--- src/rtl/reset_conditioner_pkg.sv ---
// Shared types and defaults for the board reset conditioner.
// Timing constants assume a 48 MHz system clock.
package reset_conditioner_pkg;

  typedef enum logic [1:0] {
    EXT_HOLD,
    STRETCH,
    RUN
  } state_t;

  localparam int DEF_DEBOUNCE = 480;
  localparam int DEF_STRETCH  = 4800;

  // Counter width able to hold max(deb, str) - 1.
  function automatic int min_cnt_w(input int deb, input int str);
    int m;
    m = (deb > str) ? deb : str;
    return (m > 2) ? $clog2(m) : 1;
  endfunction

endpackage

--- src/rtl/reset_conditioner_if.sv ---
// External reset request in, conditioned system reset out.
// master = conditioner side, slave = consumer/driver side.
interface reset_conditioner_if #(
  parameter int EVT_W = 8
) ();

  logic             EXT_RESET;
  logic             SYS_RESET;
  logic             SYS_READY;
  logic             EXT_LEVEL;
  logic [EVT_W-1:0] RESET_COUNT;

  modport master (
    input  EXT_RESET,
    output SYS_RESET,
    output SYS_READY,
    output EXT_LEVEL,
    output RESET_COUNT
  );

  modport slave (
    output EXT_RESET,
    input  SYS_RESET,
    input  SYS_READY,
    input  EXT_LEVEL,
    input  RESET_COUNT
  );

endinterface

--- src/rtl/reset_conditioner_sync_debounce.sv ---
// Synchroniser and level debouncer for the raw EXT_RESET pin.
// Emits the accepted level plus a one-cycle strobe on each 1->0 change.
module reset_sync_debounce
  import reset_conditioner_pkg::*;
#(
  parameter int SYNC_STAGES     = 2,
  parameter int DEBOUNCE_CYCLES = DEF_DEBOUNCE,
  parameter int CNT_W           = 16
) (
  input  logic clk,
  input  logic rst,
  input  logic ext_reset,
  output logic ext_level,
  output logic fall_stb
);

  localparam logic [CNT_W-1:0] DEB_LAST = CNT_W'(DEBOUNCE_CYCLES - 1);

  logic [SYNC_STAGES-1:0] sync_q;
  logic [CNT_W-1:0]       deb_cnt;
  logic                   s;

  assign s = sync_q[SYNC_STAGES-1];

  // Shift the async pin through the synchroniser chain.
  always_ff @(posedge clk or posedge rst) begin
    if (rst) begin
      sync_q <= '1;
    end else begin
      sync_q <= {sync_q[SYNC_STAGES-2:0], ext_reset};
    end
  end

  // Accept a new level only after it has been stable long enough.
  always_ff @(posedge clk or posedge rst) begin
    if (rst) begin
      ext_level <= 1'b1;
      deb_cnt   <= '0;
      fall_stb  <= 1'b0;
    end else begin
      fall_stb <= 1'b0;
      if (s != ext_level) begin
        if (deb_cnt == DEB_LAST) begin
          ext_level <= s;
          deb_cnt   <= '0;
          fall_stb  <= ~s;
        end else begin
          deb_cnt <= deb_cnt + CNT_W'(1);
        end
      end else begin
        deb_cnt <= '0;
      end
    end
  end

endmodule

--- src/rtl/reset_conditioner.sv ---
// Board reset conditioner: debounced external request, stretched
// synchronous release, ready pulse and saturating event count.
module reset_conditioner
  import reset_conditioner_pkg::*;
#(
  parameter int SYNC_STAGES     = 2,
  parameter int DEBOUNCE_CYCLES = DEF_DEBOUNCE,
  parameter int STRETCH_CYCLES  = DEF_STRETCH,
  parameter int CNT_W           = 16,
  parameter int EVT_W           = 8
) (
  input  logic                CLK_48MHZ,
  input  logic                RESET,
  reset_conditioner_if.master bus
);

  localparam logic [CNT_W-1:0] STR_LAST = CNT_W'(STRETCH_CYCLES - 1);

  state_t           state;
  logic [CNT_W-1:0] str_cnt;
  logic             sys_reset;
  logic             sys_ready;
  logic [EVT_W-1:0] evt_cnt;
  logic             ext_level;
  logic             fall_stb;

  reset_sync_debounce #(
    .SYNC_STAGES    (SYNC_STAGES),
    .DEBOUNCE_CYCLES(DEBOUNCE_CYCLES),
    .CNT_W          (CNT_W)
  ) u_sync_deb (
    .clk      (CLK_48MHZ),
    .rst      (RESET),
    .ext_reset(bus.EXT_RESET),
    .ext_level(ext_level),
    .fall_stb (fall_stb)
  );

  // Hold/stretch/run sequencing; outputs registered from the next state.
  always_ff @(posedge CLK_48MHZ or posedge RESET) begin
    if (RESET) begin
      state     <= STRETCH;
      str_cnt   <= '0;
      sys_reset <= 1'b1;
      sys_ready <= 1'b0;
    end else begin
      sys_reset <= 1'b1;
      sys_ready <= 1'b0;
      unique case (state)
        EXT_HOLD: begin
          str_cnt <= '0;
          if (ext_level) state <= STRETCH;
        end
        STRETCH: begin
          if (!ext_level) begin
            state   <= EXT_HOLD;
            str_cnt <= '0;
          end else if (str_cnt == STR_LAST) begin
            state     <= RUN;
            str_cnt   <= '0;
            sys_reset <= 1'b0;
            sys_ready <= 1'b1;
          end else begin
            str_cnt <= str_cnt + CNT_W'(1);
          end
        end
        RUN: begin
          if (!ext_level) state <= EXT_HOLD;
          else sys_reset <= 1'b0;
        end
        default: begin
          state   <= STRETCH;
          str_cnt <= '0;
        end
      endcase
    end
  end

  // Count accepted external presses, sticking at all-ones.
  always_ff @(posedge CLK_48MHZ or posedge RESET) begin
    if (RESET) begin
      evt_cnt <= '0;
    end else if (fall_stb && (evt_cnt != '1)) begin
      evt_cnt <= evt_cnt + EVT_W'(1);
    end
  end

  assign bus.SYS_RESET   = sys_reset;
  assign bus.SYS_READY   = sys_ready;
  assign bus.EXT_LEVEL   = ext_level;
  assign bus.RESET_COUNT = evt_cnt;

endmodule

--- src/flat_wrapper.sv ---
// flat-port wrapper written by rule: the top's interface ports become plain ports
module reset_conditioner_flat import reset_conditioner_pkg::*;
#(
  parameter int SYNC_STAGES     = 2,
  parameter int DEBOUNCE_CYCLES = DEF_DEBOUNCE,
  parameter int STRETCH_CYCLES  = DEF_STRETCH,
  parameter int CNT_W           = 16,
  parameter int EVT_W           = 8
)
  (CLK_48MHZ, RESET, bus_EXT_RESET, bus_SYS_RESET, bus_SYS_READY, bus_EXT_LEVEL, bus_RESET_COUNT);
  reset_conditioner_if #(.EVT_W(EVT_W)) bus_i ();
  input  logic CLK_48MHZ;
  input  logic RESET;
  input wire logic [$bits(bus_i.EXT_RESET)-1:0] bus_EXT_RESET;
  output wire logic [$bits(bus_i.SYS_RESET)-1:0] bus_SYS_RESET;
  output wire logic [$bits(bus_i.SYS_READY)-1:0] bus_SYS_READY;
  output wire logic [$bits(bus_i.EXT_LEVEL)-1:0] bus_EXT_LEVEL;
  output wire logic [$bits(bus_i.RESET_COUNT)-1:0] bus_RESET_COUNT;
  assign bus_i.EXT_RESET = bus_EXT_RESET;
  assign bus_SYS_RESET = bus_i.SYS_RESET;
  assign bus_SYS_READY = bus_i.SYS_READY;
  assign bus_EXT_LEVEL = bus_i.EXT_LEVEL;
  assign bus_RESET_COUNT = bus_i.RESET_COUNT;
  reset_conditioner #(.SYNC_STAGES(SYNC_STAGES), .DEBOUNCE_CYCLES(DEBOUNCE_CYCLES), .STRETCH_CYCLES(STRETCH_CYCLES), .CNT_W(CNT_W), .EVT_W(EVT_W)) u_core (.CLK_48MHZ(CLK_48MHZ), .RESET(RESET), .bus(bus_i));
endmodule
--- config.mk ---
export PLATFORM = ihp-sg13g2
export DESIGN_NAME = reset_conditioner_flat
export DESIGN_NICKNAME = d
export VERILOG_FILES = /design/src/rtl/reset_conditioner_pkg.sv /design/src/rtl/reset_conditioner_if.sv /design/src/rtl/reset_conditioner_sync_debounce.sv /design/src/rtl/reset_conditioner.sv /design/src/flat_wrapper.sv
export SDC_FILE = /design/constraint.sdc
export NUM_CORES = 1
export LEC_CHECK = 0
export ABC_AREA = 1
export ABC_CLOCK_PERIOD_IN_PS = 1800
export BUFFER_PORTS_ARGS = -buffer_cell sg13g2_buf_2
export CORE_ASPECT_RATIO = 2
export CORE_MARGIN = 24
export CORE_UTILIZATION = 40
export DETAILED_ROUTE_END_ITERATION = 10
export PLACE_DENSITY_LB_ADDON = 0.25
export SLEW_MARGIN = 20
export SYNTH_ARGS = -nofsm -noshare
export SYNTH_HDL_FRONTEND = slang
export SYNTH_SLANG_ARGS = --single-unit
--- constraint.sdc ---
create_clock -name CLK_48MHZ -period 1.8 [get_ports CLK_48MHZ]
set_input_delay 0.18 -clock CLK_48MHZ [delete_from_list [all_inputs] [get_ports CLK_48MHZ]]
set_output_delay 0.18 -clock CLK_48MHZ [all_outputs]
set_load 0.05 [all_outputs]
--- ihp-sg13g2_excerpts/config.mk ---
# Excerpt of ihp-sg13g2/config.mk
# A value set with ?= is a default, which the design's own settings replace.
export DONT_USE_CELLS += \
sg13g2_lgcp_1 \
sg13g2_sighold \
sg13g2_slgcp_1 \
sg13g2_dfrbp_2
export IO_PLACER_V ?= Metal2
export IO_PLACER_H ?= Metal3
export CORE_MARGIN ?= 17.5
export PLACE_DENSITY ?= 0.65
export MIN_ROUTING_LAYER    ?= Metal2
export MAX_ROUTING_LAYER    ?= Metal5
--- ihp-sg13g2_excerpts/tech.lef ---
# Excerpt of ihp-sg13g2/lef/sg13g2_tech.lef
LAYER Metal1
  TYPE ROUTING ;
  DIRECTION HORIZONTAL ;
  PITCH 0.42 ;
  WIDTH 0.16 ;
END Metal1
LAYER Metal2
  TYPE ROUTING ;
  DIRECTION VERTICAL ;
  PITCH 0.48 ;
  WIDTH 0.20 ;
END Metal2
LAYER Metal3
  TYPE ROUTING ;
  DIRECTION HORIZONTAL ;
  PITCH 0.42 ;
  WIDTH 0.20 ;
END Metal3
LAYER Metal4
  TYPE ROUTING ;
  DIRECTION VERTICAL ;
  PITCH 0.48 ;
  WIDTH 0.20 ;
END Metal4
LAYER Metal5
  TYPE ROUTING ;
  DIRECTION HORIZONTAL ;
  PITCH 0.42 ;
  WIDTH 0.20 ;
END Metal5
# Excerpt of ihp-sg13g2/lef/sg13g2_stdcell.lef
SITE CoreSite
  CLASS CORE ;
  SIZE 0.48 BY 3.78 ;
END CoreSite
--- ihp-sg13g2_excerpts/setRC.tcl ---
# Excerpt of ihp-sg13g2/setRC.tcl
# Resistance in kohm and capacitance in pF, per um of wire. Final timing uses extracted values instead.
set_layer_rc -layer Metal2 -resistance 2.53519E-03 -capacitance 1.69121E-04
set_layer_rc -layer Metal3 -resistance 1.54329E-03 -capacitance 1.82832E-04
set_layer_rc -layer Metal4 -resistance 6.31424E-04 -capacitance 1.66454E-04
set_layer_rc -layer Metal5 -resistance 6.84051E-04 -capacitance 8.57431E-05
set_wire_rc -signal -resistance 2.07259E-03 -capacitance 1.73072E-04
set_wire_rc -clock -resistance 2.48603E-03 -capacitance 1.44812E-04
--- ihp-sg13g2_excerpts/cells.lib ---
/* An excerpt, not the whole library; the values are those that the flow read. Cells: for some kinds
   of gate, the type with the most total area after synthesis of run 1. It also covers part of the
   worst setup path after layout of run 1. Delay tables are given for some arcs of that path.
   Everything else is left out. */
/* ihp-sg13g2/lib/sg13g2_stdcell_typ_1p20V_25C.lib */
library (sg13g2_stdcell_typ_1p20V_25C) {
  delay_model : table_lookup;
  capacitive_load_unit (1,pf);
  leakage_power_unit : "1pW";
  time_unit : "1ns";
  voltage_unit : "1V";
  nom_temperature : 25;
  nom_voltage : 1.2;
  operating_conditions (sg13g2_stdcell_typ_1p20V_25C) {
    process : 1;
    temperature : 25;
    voltage : 1.2;
  }
  lu_table_template (TIMING_DELAY_7x7ds1) {
    variable_1 : input_net_transition;
    variable_2 : total_output_net_capacitance;
  }
  cell (sg13g2_dfrbpq_1) {
    area : 48.9888;
    cell_leakage_power : 510.516;
    pin (Q) {
      direction : "output";
      function : "IQ";
      max_capacitance : 0.3;
      timing () {
        related_pin : "CLK";
        timing_sense : non_unate;
        timing_type : rising_edge;
        cell_rise (TIMING_DELAY_7x7ds1) {
          index_1 ("0.0186, 0.0966, 0.174, 0.3294, 0.6408, 1.263, 2.5074");
          index_2 ("0.001, 0.0234, 0.039, 0.0648, 0.108, 0.18, 0.3");
          values ( \
            "0.156312, 0.221556, 0.264872, 0.336742, 0.456284, 0.655461, 0.98727", \
            "0.193883, 0.259702, 0.303134, 0.374646, 0.494267, 0.693571, 1.02603", \
            "0.219552, 0.28525, 0.328671, 0.400172, 0.519756, 0.718981, 1.05283", \
            "0.258003, 0.323679, 0.367198, 0.438686, 0.558207, 0.75734, 1.0894", \
            "0.313349, 0.378983, 0.422406, 0.494019, 0.613563, 0.812697, 1.14462", \
            "0.389671, 0.455303, 0.498808, 0.570266, 0.689911, 0.889149, 1.22102", \
            "0.492522, 0.55849, 0.601935, 0.673454, 0.793027, 0.992345, 1.32417" \
          );
        }
      }
    }
    pin (CLK) {
      direction : "input";
      capacitance : 0.00276968;
    }
    pin (D) {
      direction : "input";
      capacitance : 0.00141962;
    }
    pin (RESET_B) {
      direction : "input";
      capacitance : 0.00508666;
    }
    ff (IQ,IQN) {
      clear : "RESET_B'";
      clocked_on : "CLK";
      next_state : "D";
    }
  }
  cell (sg13g2_inv_1) {
    area : 5.4432;
    cell_leakage_power : 63.0032;
    pin (Y) {
      direction : "output";
      function : "!(A)";
      max_capacitance : 0.3;
    }
    pin (A) {
      direction : "input";
      capacitance : 0.00286745;
    }
  }
  cell (sg13g2_nand2_2) {
    area : 10.8864;
    pin (Y) {
      direction : "output";
      function : "!(A*B)";
      max_capacitance : 0.6;
      timing () {
        related_pin : "A";
        timing_sense : negative_unate;
        timing_type : combinational;
        cell_fall (TIMING_DELAY_7x7ds1) {
          index_1 ("0.0186, 0.0966, 0.174, 0.3294, 0.6408, 1.263, 2.5074");
          index_2 ("0.001, 0.0468, 0.078, 0.1296, 0.216, 0.36, 0.6");
          values ( \
            "0.027759, 0.128487, 0.194985, 0.3049, 0.488909, 0.795165, 1.30555", \
            "0.0486642, 0.169885, 0.237191, 0.347275, 0.531201, 0.837848, 1.34838", \
            "0.0604594, 0.205843, 0.277278, 0.388975, 0.572965, 0.879277, 1.39052", \
            "0.0763355, 0.262417, 0.345925, 0.467489, 0.655471, 0.962134, 1.4726", \
            "0.099341, 0.346731, 0.452737, 0.598365, 0.809961, 1.12933, 1.64114", \
            "0.131764, 0.467953, 0.607116, 0.796369, 1.05556, 1.42464, 1.97195", \
            "0.178595, 0.631576, 0.82412, 1.07624, 1.41814, 1.88283, 2.53313" \
          );
        }
      }
    }
    pin (A) {
      direction : "input";
      capacitance : 0.00559162;
    }
    pin (B) {
      direction : "input";
      capacitance : 0.00571313;
    }
  }
  cell (sg13g2_nor2_1) {
    area : 7.2576;
    cell_leakage_power : 82.9235;
    pin (Y) {
      direction : "output";
      function : "!(A+B)";
      max_capacitance : 0.3;
    }
    pin (A) {
      direction : "input";
      capacitance : 0.00304068;
    }
    pin (B) {
      direction : "input";
      capacitance : 0.00291906;
    }
  }
  cell (sg13g2_nor2b_2) {
    area : 12.7008;
    pin (Y) {
      direction : "output";
      function : "!(A+!B_N)";
      max_capacitance : 0.6;
      timing () {
        related_pin : "B_N";
        timing_sense : positive_unate;
        timing_type : combinational;
        cell_rise (TIMING_DELAY_7x7ds1) {
          index_1 ("0.0186, 0.0966, 0.174, 0.3294, 0.6408, 1.263, 2.5074");
          index_2 ("0.001, 0.0468, 0.078, 0.1296, 0.216, 0.36, 0.6");
          values ( \
            "0.0785573, 0.213982, 0.30378, 0.452294, 0.700361, 1.11411, 1.80351", \
            "0.116584, 0.252127, 0.34221, 0.490906, 0.739416, 1.15316, 1.84362", \
            "0.14183, 0.278166, 0.368214, 0.51686, 0.765546, 1.17908, 1.86885", \
            "0.178896, 0.316831, 0.406917, 0.555457, 0.803968, 1.21797, 1.90772", \
            "0.230183, 0.372619, 0.462722, 0.611102, 0.859727, 1.27363, 1.96328", \
            "0.299348, 0.451771, 0.541562, 0.690273, 0.938432, 1.35275, 2.04218", \
            "0.39223, 0.563752, 0.653312, 0.801278, 1.05065, 1.46385, 2.15312" \
          );
        }
      }
    }
    pin (A) {
      direction : "input";
      capacitance : 0.00567165;
    }
    pin (B_N) {
      direction : "input";
      capacitance : 0.00268047;
    }
  }
}
* Cells and area after synthesis of run 1, for the excerpt's cell types *
cells by type
  library cell                   count  area of all instances (sq um)
  dfrbpq_1                       48     2351.5
  nor2_1                         36     261.3
  inv_1                          45     244.9
  nand2_2                        2      21.8
  nor2b_2                        1      12.7
  types not in the excerpt (19)  122    1152.1
  total                          254    4044.3

* Cell delays on the worst setup path of the routed design of run 1 *
Loads are pin plus wire capacitance. Wire resistance can move a delay away from a plain table lookup.

launch
  kind = reg2reg
  launch clock arrival = 0.2226 ns

arc by arc
  library cell  pins      edge in and out  input wire delay (ns)  slew at the input (ns)  load (pF)  cell delay (ns)
  dfrbpq_1      CLK -> Q  rise -> rise     0.0000                 0.0421                  0.0137     0.2048
  nand2_2       B -> Y    rise -> fall     0.0001                 0.0644                  0.0155     0.0814
  nor3_2        C -> Y    fall -> rise     0.0002                 0.0611                  0.0196     0.1442
  nand4_1       A -> Y    rise -> fall     0.0002                 0.1552                  0.0174     0.2420
  nor3_2        C -> Y    fall -> rise     0.0002                 0.2295                  0.0155     0.1679
  nand3_1       A -> Y    rise -> fall     0.0002                 0.1529                  0.0137     0.1725
  nor3_2        C -> Y    fall -> rise     0.0001                 0.1485                  0.0202     0.1731
  nand2_2       A -> Y    rise -> fall     0.0002                 0.1687                  0.0093     0.0856
  nand2b_2      B -> Y    fall -> rise     0.0001                 0.0622                  0.0041     0.0360
  nor2b_2       B_N -> Y  rise -> rise     0.0000                 0.0281                  0.0050     0.0951

at the end point
  data arrival time = 1.6263 ns
  data required time = 1.9050 ns
  setup slack = 0.2787 ns

==> flow_summary.toml, run 1 <==
[run_status]
status = "completed"

[job]
maxCapViolCount = 0

[power]
peakVddDrop_mv = 2.43
power.leakage_nw = 344
p_per_area_nw_per_um2 = 426

[yosys]
synth_top_area_frac = 0.581
synth_ff_type = "dfrbpq_1"
synthCells = 254
synth.cell_area_um2 = 4040
synth_seq_cells = 48
yosys.area.top_type = "dfrbpq_1"
netlist-cell-type-count = 24
synth_nets = 257
yosysSeqAreaShare = 0.581
synth_area_leaders = "dfrbpq_1, nor2_1, inv_1"
syn_avg_cell_area_um2 = 15.9
yosys_warnings = 1

[global_route]
antenna_found_initial = 0
grt_pass1_vias = 1718
grt_max_degree = 9
gr-total-overflow = 0
grt_use_total = 0.0405
grt_first_pass_wirelength_um = 10200

[critical_path]
slowest_stage = "nand4_1"
critPathMostFrequentCell = "nor3_2"
worstSetupPathType = "flop to flop"
slowest_delay_ps = 240
critical_path_buf_inv_count = 0
rrSetupSlack_ps = 280
path_max_fanout = 5
arrival_ps = 1630
start_kind = "flop"
r2r_start = "u_core.u_sync_deb.deb_cnt[0]"
path_cells = "nand2_2 -> nor3_2 -> nand4_1 -> nor3_2 -> nand3_1 -> nor3_2 -> nand2_2 -> nand2b_2 -> nor2b_2"
cp-startpoint = "u_core.u_sync_deb.deb_cnt[0]"
cp.required_ps = 1910
cp-end-kind = "flop"
cp_top_family = "simple AND/OR/NAND/NOR gates"

[timing]
setup_viol = 0
grt_setup_unrepaired = "no"
worst_pin_slew_ps = 234
setup_tns_ps = 0
max_freq_ghz = 0.657
period_minus_slack_ps = 1520
finalCritPeriodShare = 0.845
hold_viol = 0
finalMaxSlewViolations = 0
relSlewSlack = 0.906
finClkSkew_ps = 3.70
drv_fanout = 0
fin_ws_ps = 279

[cts]
postCtsSetupBuffers = 0
h-tree-depth = 3
postCtsHoldBufs = 0
cts.sinks = 48
post_cts_resized = 0
cts_buffers = 9
cts_tree = "done"
ctsLongestPathBuffers = 2
cts_root_buf = "buf_4"
clkLatencyLatePin_ps = 230
clk_pin_slew_ps = 40

[floorplan]
core_area_um2 = 9670
well_tap_count = 0
dieArea_um2 = 22700
rows = 36
start_util = 0.418
ios = 14
fp.dieH_um = 190
die_w_um = 119

[layout]
diodes = 0
area_growth_pct = 7.76
fin_nets = 290
drive_gt1_frac = 0.105

[drt]
drt_first_pass_iters = 4
routedWlPerCell_um = 21.0
drtAntennaViolNets = 0
viasPerCell = 5.78
route.vias.total = 1646
finalWirelength_um = 5980
route.detailed.drc = 0
first_iter_violations = 52

[worst_hold_path]
hp-start = "bus_EXT_RESET"
hp-class = "primary input to flop"

[placement]
gp_congestion = 0.486
dp_hpwl_um = 4730
port_buffers = 13
place_ws_ps = 293
-- final timing paths --
| check | endpoint | depth (start not counted) |
|---|---|---|
| min in group asynchronous | u_core.u_sync_deb.deb_cnt[13] | 2 |
| max in group asynchronous | u_core.str_cnt[7] | 4 |
| worst max register to register | u_core.u_sync_deb.deb_cnt[15] | 9 |
| worst max-delay path | u_core.u_sync_deb.deb_cnt[15] | 9 |
| worst min register to register | u_core.u_sync_deb.sync_q[1] | 0 |
| worst min-delay path | u_core.u_sync_deb.sync_q[0] | 2 |
-- Yosys cell counts, types with 5 or more instances --
cell type and instances:
a21oi_1 9, dfrbpq_1 48, inv_1 45, nand2_1 30
nand3_1 13, nand4_1 6, nor2_1 36, nor2b_1 5
nor3_1 24, o21ai_1 11, xnor2_1 5
-- logic make-up after synthesis --
| kind of cell | count (synthesis) | share of synthesized area |
|---|---|---|
| xor+xnor | 8 | 0.0287 |
| simple gates | 129 | 0.274 |
| compound gates | 23 | 0.0538 |
| buf+inv | 46 | 0.0624 |
| flops | 48 | 0.581 |
-- final cells by class --
cell class	instances	area, µm²
clock buffers	9	131
fillers	601	5310
inverters	45	245
multi-input cells	160	1440
flip-flops and latches	48	2350
repair buffers	23	191
-- worst reg2reg max path, stage delays in order (launching register included) --
cell	delay, ps
dfrbpq_1	200
nand2_2	80
nor3_2	140
nand4_1	240
nor3_2	170
nand3_1	170
nor3_2	170
nand2_2	90
nand2b_2	40
nor2b_2	100
-- where the power goes --
| part | switching [W] | internal [W] | total, W |
|---|---|---|---|
| combinational | 0.0000206 | 0.00000635 | 0.0000270 |
| clock | 0.000211 | 0.000184 | 0.000395 |
| sequential | 0.00000227 | 0.00143 | 0.00144 |
-- per-stage QoR --
step                cell area [µm²]   util  cells  hold slack (ps)  total power [W]
floorplan                      4040      -    254              184          0.00147
global placement               4230  0.437    276              186          0.00148
detailed placement             4230  0.437    276              186          0.00148
CTS                            4360  0.451    285             48.5          0.00187
global route                   4360  0.451    285             35.2          0.00192
finish                         4360  0.451    285             58.0          0.00186
-- sequential cells by signal, summed over array words and instances (netlist names) --
register / flops
u_core.str_cnt: 16
u_core.u_sync_deb.deb_cnt: 16
u_core.bus.RESET_COUNT: 8
u_core.state: 2
u_core.u_sync_deb.sync_q: 2
u_core.bus.SYS_READY: 1
u_core.bus.SYS_RESET: 1
u_core.u_sync_deb.ext_level: 1
u_core.u_sync_deb.fall_stb: 1
-- cell usage in the layout, fill, tap and decap left out, types with 5 or more instances in the layout --
| cell type | instances |
|---|---|
| inv_1 | 45 |
| buf_4 | 9 |
| nor3_1 | 24 |
| buf_1 | 10 |
| a21oi_1 | 9 |
| nand4_1 | 6 |
| nor2b_1 | 5 |
| nand3_1 | 13 |
| nand2_1 | 30 |
| buf_2 | 13 |
| nor2_1 | 36 |
| o21ai_1 | 11 |
| xnor2_1 | 5 |
| dfrbpq_1 | 48 |
-- routing by layer --
| metal | global-route usage | routed length [µm] | vias up |
|---|---|---|---|
| Metal3 | 0.0537 | 2270 | 23 |
| Metal2 | 0.115 | 3600 | 708 |
| Metal4 | 0 | 108 | 0 |
| Metal1 | - | - | 915 |
| Metal5 | 0 | 0 | - |
Note: power is estimated with default switching activity, not from simulation.
==> run 2, diff against run 1 <==
Settings changed: ABC_AREA 1 to 0, ABC_CLOCK_PERIOD_IN_PS 1800 to 1400.
Clock period 1.8 ns to 1.4 ns, I/O delays scaled along.
==> flow_summary.toml, run 2 <==
[critical_path]
path_cells = "nand4_1 -> nor4_2 -> nand3_1 -> nand2b_1 -> o21ai_1"
r2r_start = "u_core.str_cnt[1]"
path_max_fanout = 7
arrival_ps = 1280
cp-end-kind = "flop"
cp.required_ps = 1440
worstSetupPathType = "flop to flop"
start_kind = "flop"
endpoint = "u_core.str_cnt[15]"
cp-startpoint = "u_core.str_cnt[1]"
slowest_delay_ps = 300
slowest_stage = "nor4_2"
ff2ff_path_depth = 5
r2r-end = "u_core.str_cnt[15]"
rrSetupSlack_ps = 160

[timing]
setup_tns_ps = 0
hold_viol = 0
relSlewSlack = 0.875
finalCritPeriodShare = 0.886
finClkSkew_ps = 3.07
setup_viol = 0
drv_fanout = 0
max_freq_ghz = 0.806
grt_setup_unrepaired = "no"
finalMaxSlewViolations = 0
period_minus_slack_ps = 1240
worst_pin_slew_ps = 314

[job]
maxCapViolCount = 0

[yosys]
syn_avg_cell_area_um2 = 17.2
yosysMostFrequentCell = "dfrbpq_1"
synthTopCellsByCount = "dfrbpq_1, nor2_1, o21ai_1"
yosysSeqAreaShare = 0.564
yosys_warnings = 1
synth_nets = 245
synth.cell_area_um2 = 4170
synthCells = 242
yosys.area.top_type = "dfrbpq_1"
synth_area_leaders = "dfrbpq_1, o21ai_1, nor2_1"
synth_top_area_frac = 0.564
netlist-cell-type-count = 23
synth_seq_cells = 48
synth_ff_type = "dfrbpq_1"

[cts]
clkLatencyLatePin_ps = 170
cts_buffers = 9
postCtsSetupBuffers = 0
clk_pin_slew_ps = 30
cts_root_buf = "buf_8"
cts_tree = "done"
cts.sinks = 48
postCtsHoldBufs = 0
h-tree-depth = 3
ctsLongestPathBuffers = 2
post_cts_resized = 0

[floorplan]
rows = 37
die_w_um = 120
fp.dieH_um = 192
start_util = 0.414
ios = 14
core_area_um2 = 10100
well_tap_count = 0
dieArea_um2 = 23100

[run_status]
status = "completed"

[layout]
diodes = 0
multi_input_comb_area_um2 = 1690
fillers = 614
layout_common_cells = "dfrbpq_1, nor2_1, o21ai_1, nand2_1, buf_1"
fin_cells = 280
final_util = 0.459
seqCellArea_um2 = 2350
drive_gt1_frac = 0.0929
final_common_cell = "dfrbpq_1"
fin_nets = 285
area_growth_pct = 10.8

[drt]
route.vias.total = 1788
viasPerCell = 6.39
drtAntennaViolNets = 0
route.detailed.drc = 0
finalWirelength_um = 6650
first_iter_violations = 92
drt_first_pass_iters = 4
routedWlPerCell_um = 23.7

[power]
power.leakage_nw = 357
peakVddDrop_mv = 3.18
p_int_w = 0.00234
pwr-share-seq = 0.690
comb_power_share = 0.013
swShare = 0.133
power_frac_clock = 0.296
p_per_area_nw_per_um2 = 583
p_sw_w = 0.000357

[global_route]
antenna_found_initial = 0
grt_first_pass_wirelength_um = 10800
grt_use_total = 0.0433
gr-total-overflow = 0
grt_max_degree = 9
grt_pass1_vias = 1687

[placement]
gp_congestion = 0.489
dp_hpwl_um = 5050
dp.cells = 270
port_buffers = 13

[worst_hold_path]
min_delay_path_depth = 2
hp-class = "primary input to flop"
==> run 2: changes by cell type after synthesis, sizes merged, moves of 4 or more <==
cell / before / now
nor2: 37 / 29
xnor2: 5 / 13
mux2: 0 / 4
inv: 45 / 16
nor4: 3 / 7
and2: 1 / 5
buf: 1 / 5
nor3: 27 / 8
a21oi: 9 / 17
o21ai: 11 / 25
nand2: 32 / 18
==> run 2: routing by layer <==
metal	vias up	share of wire	wire length [µm]	global-route usage
Metal1	961	-	-	-
Metal2	809	0.64	4250	0.131
Metal3	18	0.34	2270	0.0516
Metal4	0	0.019	125	0
Metal5	-	0	0	0
==> run 2: worst max-delay path: cells and delay by family (launching register included) <==
kind             cells  cell delay [ps]
flip-flops           1              240
AO/OA/AOI/OAI        1               40
AND/OR/NAND/NOR      4              830
==> run 2: through the flow <==
step,cell area [µm²],setup WS [ps],total power [W],hold WS [ps]
2_1_floorplan,4170,213,0.00190,184
3_3_place_gp,4400,147,0.00191,184
3_5_place_dp,4400,105,0.00191,186
5_1_grt,4620,7.69,0.00277,60.0
6_report,4620,159,0.00269,72.2
4_1_cts,4610,108,0.00272,59.8
==> run 2: area by class of cell <==
type,instances,share of cell area
inverter,16,0.0189
timing repair buffer,34,0.0597
sequential,48,0.509
multi-input combinational,173,0.366
clock buffer,9,0.0460
==> run 2: worst min-delay path by stage <==
stage,slack (ps),start,to
floorplan,180,u_core.u_sync_deb.sync_q[0],u_core.u_sync_deb.sync_q[1]
global placement,180,u_core.u_sync_deb.sync_q[0],u_core.u_sync_deb.sync_q[1]
detailed placement,190,u_core.u_sync_deb.sync_q[0],u_core.u_sync_deb.sync_q[1]
CTS,60,bus_EXT_RESET,u_core.u_sync_deb.sync_q[0]
global route,60,bus_EXT_RESET,u_core.u_sync_deb.sync_q[0]
finish,70,bus_EXT_RESET,u_core.u_sync_deb.sync_q[0]
==> run 2: cell families (layout without fill, tap and decap cells) <==
family	after synthesis	after routing	share of synthesized area
compound gates	48	48	0.109
xor+xnor	17	17	0.0592
simple gates	104	104	0.220
mux	4	4	0.0174
buf+inv	21	59	0.0296
flops	48	48	0.564
==> run 2: power by group through the flow <==
stage | Combinational (W) | Sequential [W] | Clock, W
floorplan | 0.0000225 | 0.00188 | 0
global placement | 0.0000364 | 0.00188 | 0
detailed placement | 0.0000372 | 0.00188 | 0
CTS | 0.0000377 | 0.00186 | 0.000825
global route | 0.0000414 | 0.00186 | 0.000870
finish | 0.0000363 | 0.00186 | 0.000798
==> run 3, diff against run 2 <==
Settings changed: CORE_MARGIN 24 to not set.
==> flow_summary.toml, run 3 (synthesized netlist as in run 2, its figures left out) <==
[critical_path]
slowest_stage = "dfrbpq_1"
path_max_fanout = 7
worst-path-stages = 6
cp_top_family = "simple AND/OR/NAND/NOR gates"
ff2ff_path_depth = 6
arrival_ps = 1320
worstSetupPathType = "flop to flop"
cp.required_ps = 1440
cp-end-kind = "flop"
start_kind = "flop"
path_cells = "nand4_1 -> nor4_2 -> buf_1 -> nand3_1 -> nand2b_1 -> o21ai_1"
slowest_delay_ps = 240
critical_path_buf_inv_count = 1

[floorplan]
well_tap_count = 0
die_w_um = 107
start_util = 0.417
core_area_um2 = 10000
fp.dieH_um = 179
ios = 14
rows = 37
dieArea_um2 = 19200

[layout]
fillers = 610
drive_gt1_frac = 0.0890
diodes = 0
stdcell_area_um2 = 4620
final_util = 0.462
final_common_cell = "dfrbpq_1"
area_growth_pct = 11.0
seqCellArea_um2 = 2350
layout_common_cells = "dfrbpq_1, nor2_1, o21ai_1, buf_1, nand2_1"
fin_nets = 286
multi_input_comb_area_um2 = 1690

[placement]
gp_congestion = 0.454
port_buffers = 13
postPlaceCellArea_um2 = 4400
dp_hpwl_um = 4960

[timing]
period_minus_slack_ps = 1270
whs_ps = 72.9
hold_viol = 0
setup_tns_ps = 0
relSlewSlack = 0.886
drv_fanout = 0
max_freq_ghz = 0.787
finalMaxSlewViolations = 0
finClkSkew_ps = 4.21
worst_pin_slew_ps = 287
finalCritPeriodShare = 0.908
grt_setup_unrepaired = "no"
setup_viol = 0

[global_route]
antenna_found_initial = 0
gr-total-overflow = 0
grt_first_pass_wirelength_um = 10700
grt_pass1_vias = 1751
grt_use_total = 0.0512
grt_max_degree = 9

[drt]
wl_metal3_um = 2240
finalWirelength_um = 6480
first_iter_violations = 116
routedWlPerCell_um = 23.1
viasPerCell = 6.33
route.vias.total = 1778
drt_first_pass_iters = 4
wl_metal4_um = 70
drtAntennaViolNets = 0
wl_metal2_um = 4170
route.detailed.drc = 0

[cts]
cts.sinks = 48
post_cts_resized = 0
cts_root_buf = "buf_8"
ctsLongestPathBuffers = 2
clk_pin_slew_ps = 30
clkLatencyLatePin_ps = 170
h-tree-depth = 3
cts_buffers = 9
cts_tree = "done"

[power]
peakVddDrop_mv = 6.59
p_per_area_nw_per_um2 = 583
power.leakage_nw = 351

[worst_hold_path]
min_delay_path_depth = 2
hp-class = "primary input to flop"

[job]
maxCapViolCount = 0

[run_status]
status = "completed"
## run 3: cell count changes in the layout (fill, tap and decap cells not counted)
cell / before / now
buf_2: 16 / 15
buf_1: 18 / 20
## run 3: final timing paths
kind	slack, ps	from	end
hold / removal	70	bus_EXT_RESET	u_core.u_sync_deb.sync_q[0]
hold reg to reg	190	u_core.u_sync_deb.sync_q[0]	u_core.u_sync_deb.sync_q[1]
setup / recovery	130	u_core.str_cnt[1]	u_core.str_cnt[15]
setup reg to reg	130	u_core.str_cnt[1]	u_core.str_cnt[15]
min in group asynchronous	330	RESET	u_core.u_sync_deb.ext_level
max in group asynchronous	760	RESET	u_core.str_cnt[14]
## run 3: worst reg2reg max path: stages, from the launching register on
cell      delay, ps
dfrbpq_1        240
nand4_1         240
nor4_2          200
buf_1           180
nand3_1         140
nand2b_1        110
o21ai_1          40
## run 3: final cells by class
| cell class | count | area share |
|---|---|---|
| sequential | 48 | 0.508 |
| clock buffer | 9 | 0.0459 |
| inverter | 16 | 0.0188 |
| multi-input combinational | 173 | 0.366 |
| timing repair buffer | 35 | 0.0608 |
## run 3: per-stage QoR
stage                     power (W)  std cells  setup slack (ps)
after floorplan             0.00190        242               213
after global placement      0.00191        271               145
after detailed placement    0.00191        271               114
after CTS                   0.00272        280               108
after global routing        0.00277        281              4.72
final                       0.00270        281               129
## run 3: what timing repair did
| item | in CTS | in global routing |
|---|---|---|
| setup buffers | 0 | 1 |
| hold endpoints to repair | 0 | 0 |
| setup endpoints to repair | 0 | 4 |
| hold buffers | 0 | 0 |
## run 3: report_power, final
part	total, W	switching (W)	internal [W]
clock network	0.000801	0.000328	0.000472
logic	0.0000363	0.0000259	0.0000105
registers	0.00186	0.00000553	0.00185
## run 3: layer usage
metal | track usage | up-vias | part of all wire
Metal5 | 0 | - | 0
Metal4 | 0 | 0 | 0.011
Metal3 | 0.0645 | 21 | 0.35
Metal2 | 0.149 | 798 | 0.64
Metal1 | - | 959 | -
